This run uses the ASAP7 PDK with modified .lib files. The gates' delay, capacitance and power values were changed, so the results differ from those of the original ASAP7. The other PDK files (.lef, .gds, wire RC) are unchanged.

==> src/rtl/div_pkg.sv <==
// ---------------------------------------------------------------------------
// div_pkg
// Shared types and constants for the sequential restoring divider.
//   div_state_t : controller state encoding (IDLE / RUN / DONE)
//   DIV_ZERO_Q  : quotient returned for a divide-by-zero request; the
//                 controller keeps the low WIDTH bits, giving all ones.
// ---------------------------------------------------------------------------
package div_pkg;

  typedef enum logic [1:0] {
    IDLE = 2'd0,
    RUN  = 2'd1,
    DONE = 2'd2
  } div_state_t;

  localparam logic [31:0] DIV_ZERO_Q = 32'hFFFF_FFFF;

endpackage

==> src/rtl/seq_divider_ctrl_if.sv <==
// ---------------------------------------------------------------------------
// seq_divider_ctrl_if
// Operand and result handshake bundle of the sequential divider.
//   in_valid / in_ready : operand handshake, a = dividend, b = divisor
//   out_valid / out_ready : result handshake, q = quotient, r = remainder,
//                           div_zero = result came from a b==0 request
// Modports:
//   master : producer of operands and consumer of results
//   slave  : the divider controller
// ---------------------------------------------------------------------------
interface seq_divider_ctrl_if #(
  parameter int WIDTH = 4
);

  logic             in_valid;
  logic             in_ready;
  logic [WIDTH-1:0] a;
  logic [WIDTH-1:0] b;
  logic             out_valid;
  logic             out_ready;
  logic [WIDTH-1:0] q;
  logic [WIDTH-1:0] r;
  logic             div_zero;

  modport master (
    output in_valid,
    output a,
    output b,
    output out_ready,
    input  in_ready,
    input  out_valid,
    input  q,
    input  r,
    input  div_zero
  );

  modport slave (
    input  in_valid,
    input  a,
    input  b,
    input  out_ready,
    output in_ready,
    output out_valid,
    output q,
    output r,
    output div_zero
  );

endinterface

==> src/rtl/div_row.sv <==
// ---------------------------------------------------------------------------
// div_row
// One combinational restoring-division step.
//   i_sh    : shifted partial remainder {rem, next dividend bit}, WIDTH+1 bits
//   i_b     : divisor
//   o_rem   : next partial remainder (WIDTH bits)
//   o_q_bit : quotient bit produced by this step
// The partial remainder entering a step is always below the divisor, so the
// restored value (i_sh) is below the divisor as well and its top bit is zero;
// only the low WIDTH bits need to be carried forward.
// ---------------------------------------------------------------------------
module div_row #(
  parameter int WIDTH = 4
) (
  input  logic [WIDTH:0]   i_sh,
  input  logic [WIDTH-1:0] i_b,
  output logic [WIDTH-1:0] o_rem,
  output logic             o_q_bit
);

  logic [WIDTH:0] w_t;

  assign w_t     = i_sh - {1'b0, i_b};
  // A clear sign bit means the trial subtraction fit.
  assign o_q_bit = ~w_t[WIDTH];

  // Keep the difference when it fit, otherwise restore the shifted value.
  always_comb begin
    o_rem = i_sh[WIDTH-1:0];
    if (o_q_bit) begin
      o_rem = w_t[WIDTH-1:0];
    end else begin
      o_rem = i_sh[WIDTH-1:0];
    end
  end

endmodule

==> src/rtl/seq_divider_ctrl.sv <==
// ---------------------------------------------------------------------------
// seq_divider_ctrl
// Sequential unsigned divider: accepts a/b, runs one restoring row per clock
// for WIDTH clocks, then presents q/r until the consumer takes them.
// Ports:
//   clk : rising-edge clock
//   rst : asynchronous active-high reset; discards any operation in flight
//   bus : seq_divider_ctrl_if.slave (operand and result handshakes)
// A zero divisor skips the rows entirely and answers the next cycle with
// q = all ones, r = a, div_zero = 1.
// ---------------------------------------------------------------------------
module seq_divider_ctrl
  import div_pkg::*;
#(
  parameter int WIDTH = 4
) (
  input  logic               clk,
  input  logic               rst,
  seq_divider_ctrl_if.slave  bus
);

  localparam int             CW       = $clog2(WIDTH);
  localparam logic [CW-1:0]  CNT_LAST = CW'(WIDTH - 1);
  localparam logic [CW-1:0]  CNT_ONE  = CW'(1);

  div_state_t       r_state;
  logic [WIDTH-1:0] r_b;
  logic [WIDTH-1:0] r_quo;
  logic [WIDTH-1:0] r_rem;
  logic [CW-1:0]    r_cnt;
  logic             r_in_ready;
  logic             r_out_valid;
  logic [WIDTH-1:0] r_q;
  logic [WIDTH-1:0] r_r;
  logic             r_div_zero;

  logic [WIDTH:0]   w_sh;
  logic [WIDTH-1:0] w_rem_next;
  logic             w_q_bit;
  logic [WIDTH-1:0] w_quo_next;

  // Bring down the next dividend bit (MSB of the shifting quotient register).
  assign w_sh       = {r_rem, r_quo[WIDTH-1]};
  // Dividend bits shift out the top while quotient bits shift in the bottom.
  assign w_quo_next = {r_quo[WIDTH-2:0], w_q_bit};

  div_row #(
    .WIDTH (WIDTH)
  ) u_row (
    .i_sh    (w_sh),
    .i_b     (r_b),
    .o_rem   (w_rem_next),
    .o_q_bit (w_q_bit)
  );

  // Controller FSM: operand capture, row sequencing and registered results.
  always_ff @(posedge clk or posedge rst) begin
    if (rst) begin
      r_state     <= IDLE;
      r_b         <= {WIDTH{1'b0}};
      r_quo       <= {WIDTH{1'b0}};
      r_rem       <= {WIDTH{1'b0}};
      r_cnt       <= {CW{1'b0}};
      r_in_ready  <= 1'b1;
      r_out_valid <= 1'b0;
      r_q         <= {WIDTH{1'b0}};
      r_r         <= {WIDTH{1'b0}};
      r_div_zero  <= 1'b0;
    end else begin
      case (r_state)
        IDLE: begin
          if (bus.in_valid && r_in_ready) begin
            r_b        <= bus.b;
            r_quo      <= bus.a;
            r_rem      <= {WIDTH{1'b0}};
            r_cnt      <= {CW{1'b0}};
            r_in_ready <= 1'b0;
            if (bus.b == {WIDTH{1'b0}}) begin
              r_state     <= DONE;
              r_out_valid <= 1'b1;
              r_q         <= DIV_ZERO_Q[WIDTH-1:0];
              r_r         <= bus.a;
              r_div_zero  <= 1'b1;
            end else begin
              r_state <= RUN;
            end
          end
        end
        RUN: begin
          r_quo <= w_quo_next;
          r_rem <= w_rem_next;
          if (r_cnt == CNT_LAST) begin
            // Last row: publish the result straight from the row outputs.
            r_state     <= DONE;
            r_out_valid <= 1'b1;
            r_q         <= w_quo_next;
            r_r         <= w_rem_next;
            r_div_zero  <= 1'b0;
          end else begin
            r_cnt <= r_cnt + CNT_ONE;
          end
        end
        DONE: begin
          if (bus.out_ready) begin
            r_state     <= IDLE;
            r_out_valid <= 1'b0;
            r_in_ready  <= 1'b1;
          end
        end
        default: begin
          r_state     <= IDLE;
          r_out_valid <= 1'b0;
          r_in_ready  <= 1'b1;
        end
      endcase
    end
  end

  assign bus.in_ready  = r_in_ready;
  assign bus.out_valid = r_out_valid;
  assign bus.q         = r_q;
  assign bus.r         = r_r;
  assign bus.div_zero  = r_div_zero;

endmodule
==> src/flat_wrapper.sv <==
// flat-port wrapper written by rule: the top's interface ports become plain ports
module seq_divider_ctrl_flat import div_pkg::*;
#(
  parameter int WIDTH = 4
)
  (clk, rst, bus_in_valid, bus_a, bus_b, bus_out_ready, bus_in_ready, bus_out_valid, bus_q, bus_r, bus_div_zero);
  seq_divider_ctrl_if #(.WIDTH(WIDTH)) bus_i ();
  input  logic clk;
  input  logic rst;
  input wire logic [$bits(bus_i.in_valid)-1:0] bus_in_valid;
  input wire logic [$bits(bus_i.a)-1:0] bus_a;
  input wire logic [$bits(bus_i.b)-1:0] bus_b;
  input wire logic [$bits(bus_i.out_ready)-1:0] bus_out_ready;
  output wire logic [$bits(bus_i.in_ready)-1:0] bus_in_ready;
  output wire logic [$bits(bus_i.out_valid)-1:0] bus_out_valid;
  output wire logic [$bits(bus_i.q)-1:0] bus_q;
  output wire logic [$bits(bus_i.r)-1:0] bus_r;
  output wire logic [$bits(bus_i.div_zero)-1:0] bus_div_zero;
  assign bus_i.in_valid = bus_in_valid;
  assign bus_i.a = bus_a;
  assign bus_i.b = bus_b;
  assign bus_i.out_ready = bus_out_ready;
  assign bus_in_ready = bus_i.in_ready;
  assign bus_out_valid = bus_i.out_valid;
  assign bus_q = bus_i.q;
  assign bus_r = bus_i.r;
  assign bus_div_zero = bus_i.div_zero;
  seq_divider_ctrl #(.WIDTH(WIDTH)) u_core (.clk(clk), .rst(rst), .bus(bus_i));
endmodule
==> config.mk <==
export PLATFORM = asap7
export DESIGN_NAME = seq_divider_ctrl_flat
export DESIGN_NICKNAME = d
export VERILOG_FILES = /design/src/rtl/div_pkg.sv /design/src/rtl/seq_divider_ctrl_if.sv /design/src/rtl/div_row.sv /design/src/rtl/seq_divider_ctrl.sv /design/src/flat_wrapper.sv
export SDC_FILE = /design/constraint.sdc
export NUM_CORES = 1
export LEC_CHECK = 0
export BUFFER_PORTS_ARGS = -buffer_cell BUFx4_ASAP7_75t_R
export CAP_MARGIN = 20
export CORE_ASPECT_RATIO = 0.8
export CORE_MARGIN = 0.5
export CORE_UTILIZATION = 45
export CORNER = TC
export DETAILED_ROUTE_END_ITERATION = 16
export GPL_TIMING_DRIVEN = 0
export PLACE_DENSITY = 0.66
export SLEW_MARGIN = 40
export SYNTH_ARGS = -nofsm -noshare
export SYNTH_HDL_FRONTEND = slang
export SYNTH_HIERARCHICAL = 1
export SYNTH_MINIMUM_KEEP_SIZE = 0
export SYNTH_SLANG_ARGS = --single-unit
export TC_NLDM_LIB_FILES = /design/modified/asap7sc7p5t_AO_RVT_TT_nldm_211120.lib /design/modified/asap7sc7p5t_INVBUF_RVT_TT_nldm_220122.lib /design/modified/asap7sc7p5t_OA_RVT_TT_nldm_211120.lib /design/modified/asap7sc7p5t_SIMPLE_RVT_TT_nldm_211120.lib /design/modified/asap7sc7p5t_SEQ_RVT_TT_nldm_220123.lib
==> constraint.sdc <==
# times in ps, capacitances in fF
create_clock -name clk -period 390 [get_ports clk]
set_input_delay 58.5 -clock clk [delete_from_list [all_inputs] [get_ports clk]]
set_output_delay 58.5 -clock clk [all_outputs]
set_load 0.5 [all_outputs]
==> asap7_excerpts/config.mk <==
# From asap7/config.mk (excerpt)
# A value set with ?= is a default, which the design's own settings replace.
export DONT_USE_CELLS          = *x1p*_ASAP7* *xp*_ASAP7*
export DONT_USE_CELLS          += SDF* ICG*
export IO_PLACER_H             ?= M4
export IO_PLACER_V             ?= M5
export MIN_ROUTING_LAYER       ?= M2
export MIN_CLK_ROUTING_LAYER   ?= M4
export MAX_ROUTING_LAYER       ?= M7
==> asap7_excerpts/tech.lef <==
# From asap7/lef/asap7_tech_1x_201209.lef (excerpt)
LAYER M2
  TYPE ROUTING ;
  DIRECTION HORIZONTAL ;
  WIDTH 0.018 ;
  PITCH 0.045 0.036 ;
END M2
LAYER M3
  TYPE ROUTING ;
  DIRECTION VERTICAL ;
  PITCH 0.036 ;
  WIDTH 0.018 ;
END M3
LAYER M4
  TYPE ROUTING ;
  DIRECTION HORIZONTAL ;
  PITCH 0.048 ;
  WIDTH 0.024 ;
END M4
LAYER M5
  TYPE ROUTING ;
  DIRECTION VERTICAL ;
  PITCH 0.048 ;
  WIDTH 0.024 ;
END M5
LAYER M6
  TYPE ROUTING ;
  DIRECTION HORIZONTAL ;
  PITCH 0.064 ;
  WIDTH 0.032 ;
END M6
LAYER M7
  TYPE ROUTING ;
  DIRECTION VERTICAL ;
  PITCH 0.064 ;
  WIDTH 0.032 ;
  TYPE ROUTING ;
  DIRECTION VERTICAL ;
END M7
# From asap7/lef/asap7sc7p5t_28_R_1x_220121a.lef (excerpt)
SITE asap7sc7p5t
  CLASS CORE ;
  SIZE 0.054 BY 0.270 ;
END asap7sc7p5t
==> asap7_excerpts/setRC.tcl <==
# From asap7/setRC.tcl (excerpt)
# Resistance in kohm and capacitance in fF, per um of wire. Final timing uses extracted values instead.
set_layer_rc -layer M2 -resistance 4.62311E-02 -capacitance 1.84542E-01
set_layer_rc -layer M3 -resistance 3.63251E-02 -capacitance 1.53955E-01
set_layer_rc -layer M4 -resistance 2.03083E-02 -capacitance 1.89434E-01
set_layer_rc -layer M5 -resistance 1.93005E-02 -capacitance 1.71593E-01
set_layer_rc -layer M6 -resistance 1.18619E-02 -capacitance 1.76146E-01
set_layer_rc -layer M7 -resistance 1.25311E-02 -capacitance 1.47030E-01
set_wire_rc -signal -resistance 3.23151E-02 -capacitance 1.73323E-01
set_wire_rc -clock -resistance 5.13971E-02 -capacitance 1.44549E-01
==> asap7_excerpts/modified/cells.lib <==
/* modified .lib (not the original values) */
/* An excerpt, not the whole library; the values are the modified ones that the flow read. It holds,
   for a selection of cell families, the type with the most instances after synthesis. It also
   covers part of the worst setup path after layout. Some of that path's arcs have their delay
   table, with only the index points near the path's slews and loads. Of an arc's conditions, only
   those that set its delay on the path are kept. Further tables are examples, with their first few
   index points only. All files have the units and conditions of the first. Everything else is left
   out. */
/* /design/modified/asap7sc7p5t_AO_RVT_TT_nldm_211120.lib (modified) */
library (asap7sc7p5t_AO_RVT_TT_nldm_211120) {
  delay_model : table_lookup;
  capacitive_load_unit (1,ff);
  leakage_power_unit : "1pW";
  time_unit : "1ps";
  voltage_unit : "1V";
  nom_voltage : 0.7;
  lu_table_template (delay_template_7x7_x1) {
    variable_1 : input_net_transition;
    variable_2 : total_output_net_capacitance;
  }
  power_lut_template (power_template_7x7_x1) {
    variable_1 : input_transition_time;
    variable_2 : total_output_net_capacitance;
  }
  cell (AO21x1_ASAP7_75t_R) {
    area : 0.08748;
    leakage_power () {
      value : 103.133;
    }
    pin (Y) {
      direction : output;
      function : "(A1 * A2) + (B)";
      internal_power () {
        related_pin : "B";
        when : "(!A1 * !A2)";
        rise_power (power_template_7x7_x1) {
          index_1 ("5, 10");
          index_2 ("0.72, 1.44");
          values ( \
            "0.119265, 0.124049", \
            "0.114356, 0.11887" \
          );
        }
      }
    }
    pin (A1) {
      direction : input;
      capacitance : 0.606067;
    }
    pin (A2) {
      direction : input;
      capacitance : 0.621322;
    }
    pin (B) {
      direction : input;
      capacitance : 0.622103;
    }
  }
  cell (AO221x1_ASAP7_75t_R) {
    area : 0.1458;
    pin (Y) {
      direction : output;
      function : "(A1 * A2) + (B1 * B2) + (C)";
      timing () {
        related_pin : "C";
        timing_sense : positive_unate;
        timing_type : combinational;
        when : "(A1 * !A2 * !B1 * !B2)";
        cell_rise (delay_template_7x7_x1) {
          index_1 ("20, 40");
          index_2 ("0.72, 1.44, 2.88");
          values ( \
            "17.4044, 19.8578, 24.3885", \
            "21.6708, 24.1685, 28.7407" \
          );
        }
      }
    }
    pin (A1) {
      direction : input;
      capacitance : 0.514382;
    }
    pin (A2) {
      direction : input;
      capacitance : 0.476991;
    }
    pin (B1) {
      direction : input;
      capacitance : 0.564441;
    }
    pin (B2) {
      direction : input;
      capacitance : 0.5286;
    }
    pin (C) {
      direction : input;
      capacitance : 0.525007;
    }
  }
}
/* /design/modified/asap7sc7p5t_INVBUF_RVT_TT_nldm_220122.lib (modified) */
library (asap7sc7p5t_INVBUF_RVT_TT_nldm_211120) {
  lu_table_template (delay_template_7x7_x1) {
    variable_1 : input_net_transition;
    variable_2 : total_output_net_capacitance;
  }
  power_lut_template (power_template_7x7_x1) {
    variable_1 : input_transition_time;
    variable_2 : total_output_net_capacitance;
  }
  cell (BUFx2_ASAP7_75t_R) {
    area : 0.0729;
    leakage_power () {
      value : 218.282;
    }
    pin (Y) {
      direction : output;
      function : "A";
      timing () {
        related_pin : "A";
        timing_sense : positive_unate;
        timing_type : combinational;
        cell_rise (delay_template_7x7_x1) {
          index_1 ("5, 10, 20");
          index_2 ("1.44, 2.88, 5.76");
          values ( \
            "23.652, 28.2827, 36.6273", \
            "26.1347, 30.6682, 39.1656", \
            "30.6466, 35.2107, 43.5184" \
          );
        }
      }
    }
    pin (A) {
      direction : input;
      capacitance : 0.603735;
    }
  }
  cell (INVx1_ASAP7_75t_R) {
    area : 0.04374;
    leakage_power () {
      value : 53.7167;
    }
    pin (Y) {
      direction : output;
      function : "!A";
      internal_power () {
        related_pin : "A";
        rise_power (power_template_7x7_x1) {
          index_1 ("5, 10");
          index_2 ("0.72, 1.44, 2.88");
          values ( \
            "0.179932, 0.18464, 0.187821", \
            "0.172031, 0.176472, 0.177832" \
          );
        }
      }
    }
    pin (A) {
      direction : input;
      capacitance : 0.731515;
    }
  }
  cell (INVx2_ASAP7_75t_R) {
    area : 0.05832;
    pin (Y) {
      direction : output;
      function : "!A";
      timing () {
        related_pin : "A";
        timing_sense : negative_unate;
        timing_type : combinational;
        cell_fall (delay_template_7x7_x1) {
          index_1 ("10, 20");
          index_2 ("1.44, 2.88");
          values ( \
            "7.60212, 10.2329", \
            "9.97889, 13.4965" \
          );
        }
      }
    }
    pin (A) {
      direction : input;
      capacitance : 1.40752;
    }
  }
}
/* /design/modified/asap7sc7p5t_OA_RVT_TT_nldm_211120.lib (modified) */
library (asap7sc7p5t_OA_RVT_TT_nldm_211120) {
  lu_table_template (delay_template_7x7_x1) {
    variable_1 : input_net_transition;
    variable_2 : total_output_net_capacitance;
  }
  cell (OA21x2_ASAP7_75t_R) {
    area : 0.10206;
    leakage_power () {
      value : 174.266;
    }
    pin (Y) {
      direction : output;
      function : "(A1 * B) + (A2 * B)";
      timing () {
        related_pin : "B";
        timing_sense : positive_unate;
        timing_type : combinational;
        when : "(A1 * !A2)";
        cell_rise (delay_template_7x7_x1) {
          index_1 ("10, 20");
          index_2 ("1.44, 2.88");
          values ( \
            "22.0259, 25.5548", \
            "24.2231, 27.7464" \
          );
        }
      }
    }
    pin (A1) {
      direction : input;
      capacitance : 0.63234;
    }
    pin (A2) {
      direction : input;
      capacitance : 0.666776;
    }
    pin (B) {
      direction : input;
      capacitance : 0.652826;
    }
  }
}
/* /design/modified/asap7sc7p5t_SIMPLE_RVT_TT_nldm_211120.lib (modified) */
library (asap7sc7p5t_SIMPLE_RVT_TT_nldm_211120) {
  lu_table_template (delay_template_7x7_x1) {
    variable_1 : input_net_transition;
    variable_2 : total_output_net_capacitance;
  }
  cell (AND3x1_ASAP7_75t_R) {
    area : 0.08748;
    leakage_power () {
      value : 106.806;
    }
    pin (Y) {
      direction : output;
      function : "(A * B * C)";
      timing () {
        related_pin : "C";
        timing_sense : positive_unate;
        timing_type : combinational;
        cell_rise (delay_template_7x7_x1) {
          index_1 ("10, 20, 40");
          index_2 ("1.44, 2.88");
          values ( \
            "29.7083, 36.5571", \
            "31.5544, 38.3866", \
            "34.7275, 41.6623" \
          );
        }
      }
    }
    pin (A) {
      direction : input;
      capacitance : 0.713604;
    }
    pin (B) {
      direction : input;
      capacitance : 0.669148;
    }
    pin (C) {
      direction : input;
      capacitance : 0.668271;
    }
  }
  cell (FAx1_ASAP7_75t_R) {
    area : 0.20412;
    leakage_power () {
      value : 239.774;
    }
    pin (CON) {
      direction : output;
      function : "(!A * !B) + (!A * !CI) + (!B * !CI)";
      timing () {
        related_pin : "CI";
        timing_sense : negative_unate;
        timing_type : combinational;
        when : "(!A * B)";
        cell_rise (delay_template_7x7_x1) {
          index_1 ("5, 10, 20");
          index_2 ("0.72, 1.44, 2.88, 5.76");
          values ( \
            "15.1939, 19.9742, 29.3395, 47.8906", \
            "16.4593, 21.2196, 30.5926, 49.3178", \
            "18.934, 23.7659, 33.1261, 51.8183" \
          );
        }
      }
    }
    pin (SN) {
      direction : output;
      function : "(A * B * !CI) + (A * !B * CI) + (!A * B * CI) + (!A * !B * !CI)";
    }
    pin (A) {
      direction : input;
      capacitance : 2.42986;
    }
    pin (B) {
      direction : input;
      capacitance : 2.65562;
    }
    pin (CI) {
      direction : input;
      capacitance : 1.98763;
    }
  }
  cell (NAND2x1_ASAP7_75t_R) {
    area : 0.08748;
    leakage_power () {
      value : 147.802;
    }
    pin (Y) {
      direction : output;
      function : "(!A) + (!B)";
      timing () {
        related_pin : "A";
        timing_sense : negative_unate;
        timing_type : combinational;
        cell_rise (delay_template_7x7_x1) {
          index_1 ("5, 10");
          index_2 ("0.72, 1.44, 2.88");
          values ( \
            "8.09414, 10.4062, 14.9158", \
            "9.43215, 11.8201, 16.3146" \
          );
        }
      }
    }
    pin (A) {
      direction : input;
      capacitance : 1.11891;
    }
    pin (B) {
      direction : input;
      capacitance : 1.11907;
    }
  }
  cell (NOR2x1_ASAP7_75t_R) {
    area : 0.08748;
    leakage_power () {
      value : 86.1659;
    }
    pin (Y) {
      direction : output;
      function : "(!A * !B)";
      timing () {
        related_pin : "A";
        timing_sense : negative_unate;
        timing_type : combinational;
        cell_rise (delay_template_7x7_x1) {
          index_1 ("5, 10");
          index_2 ("0.72, 1.44, 2.88");
          values ( \
            "8.26157, 10.759, 15.6791", \
            "9.60001, 12.1172, 17.0628" \
          );
        }
      }
    }
    pin (A) {
      direction : input;
      capacitance : 1.36185;
    }
    pin (B) {
      direction : input;
      capacitance : 1.38336;
    }
  }
  cell (OR2x2_ASAP7_75t_R) {
    area : 0.08748;
    pin (Y) {
      direction : output;
      function : "(A) + (B)";
      timing () {
        related_pin : "B";
        timing_sense : positive_unate;
        timing_type : combinational;
        cell_rise (delay_template_7x7_x1) {
          index_1 ("40, 80");
          index_2 ("1.44, 2.88");
          values ( \
            "29.9322, 33.5416", \
            "37.9437, 41.6912" \
          );
        }
      }
    }
    pin (A) {
      direction : input;
      capacitance : 0.689135;
    }
    pin (B) {
      direction : input;
      capacitance : 0.708239;
    }
  }
  cell (OR3x1_ASAP7_75t_R) {
    area : 0.08748;
    leakage_power () {
      value : 142.253;
    }
    pin (Y) {
      direction : output;
      function : "(A) + (B) + (C)";
    }
    pin (A) {
      direction : input;
      capacitance : 0.804452;
    }
    pin (B) {
      direction : input;
      capacitance : 0.752164;
    }
    pin (C) {
      direction : input;
      capacitance : 0.752553;
    }
  }
  cell (TIEHIx1_ASAP7_75t_R) {
    area : 0.04374;
    leakage_power () {
      value : 1.55199;
    }
    pin (H) {
      direction : output;
      function : "1";
    }
  }
  cell (XNOR2x1_ASAP7_75t_R) {
    area : 0.17496;
    leakage_power () {
      value : 334.581;
    }
    pin (Y) {
      direction : output;
      function : "(A * B) + (!A * !B)";
      timing () {
        related_pin : "B";
        timing_sense : positive_unate;
        timing_type : combinational;
        when : "A";
        cell_rise (delay_template_7x7_x1) {
          index_1 ("5, 10, 20");
          index_2 ("0.72, 1.44, 2.88");
          values ( \
            "24.4009, 27.0213, 31.4529", \
            "25.8439, 28.4621, 32.9364", \
            "28.7643, 31.3205, 35.8081" \
          );
        }
      }
    }
    pin (A) {
      direction : input;
      capacitance : 1.70191;
    }
    pin (B) {
      direction : input;
      capacitance : 1.69831;
    }
  }
}
/* /design/modified/asap7sc7p5t_SEQ_RVT_TT_nldm_220123.lib (modified) */
library (asap7sc7p5t_SEQ_RVT_TT_nldm_220123) {
  lu_table_template (delay_template_7x7) {
    variable_1 : input_net_transition;
    variable_2 : total_output_net_capacitance;
  }
  power_lut_template (passive_power_template_7x1) {
    variable_1 : input_transition_time;
  }
  cell (DFFASRHQNx1_ASAP7_75t_R) {
    area : 0.37908;
    leakage_power () {
      value : 496.315;
    }
    pin (QN) {
      direction : output;
      function : "IQN";
      timing () {
        related_pin : "CLK";
        timing_sense : non_unate;
        timing_type : rising_edge;
        cell_fall (delay_template_7x7) {
          index_1 ("20, 40, 80");
          index_2 ("1.44, 2.88, 5.76");
          values ( \
            "65.7456, 75.1984, 89.1672", \
            "71.6372, 81.0929, 95.0658", \
            "80.1841, 89.6425, 103.619" \
          );
        }
      }
    }
    pin (CLK) {
      direction : input;
      capacitance : 0.541592;
      internal_power () {
        when : "(!D * !RESETN * !SETN * !QN)";
        rise_power (passive_power_template_7x1) {
          index_1 ("5, 10");
          values ( \
            "0.272354, 0.26939" \
          );
        }
      }
    }
    pin (D) {
      direction : input;
      capacitance : 0.657164;
    }
    pin (RESETN) {
      direction : input;
      capacitance : 0.865554;
    }
    pin (SETN) {
      direction : input;
      capacitance : 1.26296;
    }
    ff (IQN,IQNN) {
      clear : "!SETN";
      clocked_on : "CLK";
      next_state : "!D";
      preset : "!RESETN";
    }
  }
}
The following results are with the modified .lib, not the original.
# Cells and area after synthesis, for the excerpt's cell types
# synth_cells_by_type
cell	n	total_area_um2
INVx1	34	1.487
DFFASRHQNx1	27	10.235
AO21x1	18	1.575
AND3x1	17	1.487
OA21x2	14	1.429
NAND2x1	11	0.962
AO221x1	4	0.583
OR3x1	4	0.350
BUFx2	4	0.292
FAx1	2	0.408
OR2x2	2	0.175
XNOR2x1	1	0.175
NOR2x1	1	0.087
INVx2	1	0.058
TIEHIx1	1	0.044
other types (19)	36	4.505
all cells	177	23.853

# Cell delays on the worst setup path of the routed design
# Loads are pin plus wire capacitance. Wire resistance can move a delay away from a plain table lookup.
# layout_launch
path_type	register to register
launch_clock_arrival_ps	74.7
# layout_arcs
cell	arc	edges	input_wire_delay_ps	input_slew_ps	fanout	load_fF	arc_delay_ps
DFFASRHQNx1	CLK to QN	rise to fall	0.0	68.1	1	1.50	78.0
INVx2	A to Y	fall to rise	0.1	29.3	2	2.26	15.9
INVx2	A to Y	rise to fall	0.1	18.3	2	2.09	11.0
AND2x4	B to Y	fall to fall	0.1	12.2	1	2.04	21.0
FAx1	CI to CON	fall to rise	0.1	8.8	3	2.25	26.2
OR2x2	B to Y	rise to rise	0.1	48.0	2	1.41	31.4
AO221x2	B2 to Y	rise to rise	0.1	12.8	2	3.61	27.0
AO21x2	A1 to Y	rise to rise	0.3	19.5	4	3.77	22.0
AND3x2	C to Y	rise to rise	0.4	17.3	1	1.75	33.5
XNOR2x1	B to Y	rise to rise	0.1	16.9	1	0.85	28.3
AND3x1	C to Y	rise to rise	0.1	19.8	2	1.57	32.0
AO221x1	C to Y	rise to rise	0.2	22.4	1	0.73	17.9
OA21x2	B to Y	rise to rise	0.1	10.5	1	0.82	20.6
# layout_capture
arrival_time_ps	441.5
t_required_ps	449.9
slack_ps	8.4

The following results are with the modified .lib, not the original.
==> flow_metrics.env <==
export IMPL_drt_wl_total_microns=446
export IMPL_clk_latency_ps=75
export IMPL_drt_initial_drc_count=38
export IMPL_portBuffers=22
export IMPL_wl_per_cell_microns=1.587
export IMPL_gr_max_usage_layer="M2"
export IMPL_cap_violations=0
export IMPL_area_growth_pct=23.72
export IMPL_netlist_instances=177
export IMPL_antenna_cells=0
export IMPL_dieArea_sq_um=68.64
export IMPL_maxSlewViolCount=0
export IMPL_cts_tree="built"
export IMPL_start_util=0.4774
export IMPL_ctsRootBufferMaster="BUFx2"
export IMPL_drc=0
export IMPL_holdWs_ps=6.999
export IMPL_worstPathArrival_ps=442
export IMPL_path_class="reg -> reg"
export IMPL_layout_commonest_cell="INVx1"
export IMPL_cts_hold_buf=0
export IMPL_core_area_sq_um=49.97
export IMPL_ios=23
export IMPL_place_hpwl_microns=344.3
export IMPL_hold_violations=0
export IMPL_critPathMaxFanout=4
export IMPL_p_leak_uw=0.02939
export IMPL_first_pass_iters=2
export IMPL_rr_worst_depth=12
export IMPL_die_x_microns=9.139
export IMPL_drive_gt1_frac=0.3191
export IMPL_synth_area_top_cells="DFFASRHQNx1 43%, AO21x1 6.6%, AND3x1 6.2%"
export IMPL_num_vias=1733
export IMPL_grtUsagem2=0.1979
export IMPL_utilization=0.5906
export IMPL_post_synth_top_area_cell="DFFASRHQNx1"
export IMPL_synth_seq_cells=27
export IMPL_cellPowerDensity_nw_per_um2=19490
export IMPL_wl_m2_microns=183
export IMPL_worst_slew_margin_rel=0.5578
export IMPL_grt_max_degree=28
export IMPL_hold_path_cell_count=3
export IMPL_tightest_slew_ps=141.5
export IMPL_clock_skew_ps=8.513
export IMPL_ir_worst_vdd_v=0.005844
export IMPL_grtUsagem3=0.1743
export IMPL_wl_m3_microns=227
export IMPL_clockBufferDepth=2
export IMPL_period_needed_ps=381.6
export IMPL_overflow=0
export IMPL_final_setup_viol_count=0
export IMPL_syn_area_sq_um=23.85
export IMPL_final_cell_mix="30 x INVx1, 27 x DFFASRHQNx1, 27 x TIEHIx1"
export IMPL_syn_area_per_cell_sq_um=0.1348
export IMPL_outcome="finished, final reports clean"
export IMPL_yosys_warnings=34
export IMPL_yosysTopAreaCellShare=0.4291
export IMPL_max_freq_mhz=2620
export IMPL_grt_pass1_wl_microns=748
export IMPL_numCtsBuffers=3
export IMPL_fin_nets=250
export IMPL_dr_wl_m4_microns=28
export IMPL_critPathRequiredTime_ps=450
export IMPL_end_kind="flop"
export IMPL_period_share=0.9786
export IMPL_clkTransAtPathRegs_ps=68
export IMPL_grt_pass1_vias=1698
export IMPL_place_gp_congestion=0.5280
export IMPL_power_uw=575.2
export IMPL_ys_types=34
export IMPL_vias_per_cell=6.167
export IMPL_seq_area_frac_synth=0.4291
export IMPL_hold_class="in -> reg"
export IMPL_cts_max_level=1
export IMPL_fp_row_count=23
export IMPL_antenna_left=0
export IMPL_globalRouteTotalUtil=0.08350
export IMPL_m4_usage=0.02055
export IMPL_clock_sinks=27
export IMPL_die_h_microns=7.511
export IMPL_cp_start_kind="flop"
state kept, by name (all words and copies together), names as in the netlist:
signal	flops
u_core/r_quo	4
u_core/bus.in_ready	1
u_core/bus.r	4
u_core/r_state	2
u_core/r_b	4
u_core/bus.out_valid	1
u_core/bus.q	4
u_core/bus.div_zero	1
u_core/r_rem	4
u_core/r_cnt	2
per-layer routing:
layer,vias up,share of wire
M1,673,-
M2,978,0.41
M3,69,0.51
M4,13,0.063
M5,0,0.013
M6,0,0
M7,-,0
cells in the mapped netlist (all sizes together):
cell	instances
AO221	5
NOR2	1
OR4	4
AOI211	1
TIEHI	1
BUF	7
AO21	19
AND3	18
OAI21	2
OA21	14
AO32	3
FA	2
AOI21	7
DFFASRHQN	27
OA211	1
AND2	4
OR2	2
NAND2	12
OR3	4
INV	37
XNOR2	2
NAND3	3
AND4	1
per-stage QoR:
stage / setup TNS (ps) / std cells / instance area, sq um / setup slack, ps
2_1_floorplan: 0 / 203 / 24.99 / 12.97
3_3_place_gp: 0 / 271 / 28.58 / 2.440
3_5_place_dp: -2.890 / 271 / 28.59 / -2.890
4_1_cts: 0 / 279 / 29.25 / 0.6338
5_1_grt: -0.4519 / 281 / 29.51 / -0.4519
6_report: 0 / 281 / 29.51 / 8.357
critical path, stage by stage (launching register included):
cell,delay (ps)
DFFASRHQNx1,78
INVx2,16
INVx2,11
AND2x4,21
FAx1,26
OR2x2,31
AO221x2,27
AO21x2,22
AND3x2,34
XNOR2x1,28
AND3x1,32
AO221x1,18
OA21x2,21
cell type report:
type	instances	area, sq um
repair buffers	28	2.770
well taps	46	1.341
tie cells	27	1.181
inverters	37	1.750
clock buffers	4	0.2916
fillers	296	20.46
plain buffers	7	0.7290
flip-flops and latches	27	10.24
multi-input cells	105	11.21
kinds of logic (layout without fill, tap and decap cells):
kind of cell / Yosys count / after routing / synth area share
other: 1 / 27 / 0.001834
AOI/OAI and AO/OA: 52 / 52 / 0.2323
DFF: 27 / 27 / 0.4291
buffers and inverters: 44 / 76 / 0.1015
and+or+nand+nor: 49 / 49 / 0.2042
adders and majority gates: 2 / 2 / 0.01711
xor gates and xnor gates: 2 / 2 / 0.01406
path summary, 6_finish.rpt:
kind                                 startpoint                  end  slack [ps]
worst max-delay path            u_core/r_quo[3]      u_core/bus.r[0]           8
worst min-delay path              bus_out_ready    u_core/r_state[1]           7
worst max register to register  u_core/r_quo[3]      u_core/bus.r[0]           8
worst min register to register  u_core/bus.q[0]      u_core/bus.q[0]          55
max in group asynchronous                   rst  u_core/bus.in_ready         302
min in group asynchronous                   rst      u_core/r_cnt[1]          20
report_power, final:
| part | total (uW) | internal, uW | switching (uW) |
|---|---|---|---|
| sequential | 165 | 138 | 26.4 |
| clock | 39.9 | 13.3 | 26.6 |
| combinational | 371 | 205 | 165 |
| total | 575 | 357 | 218 |
what timing repair did:
| item | in CTS | in global routing |
|---|---|---|
| gates resized for setup | 1 | 3 |
| endpoints found under the setup margin | 1 | 1 |
| setup buffers | 4 | 2 |
| pin swaps | 1 | 4 |
Power figures use the tool's default switching activity.
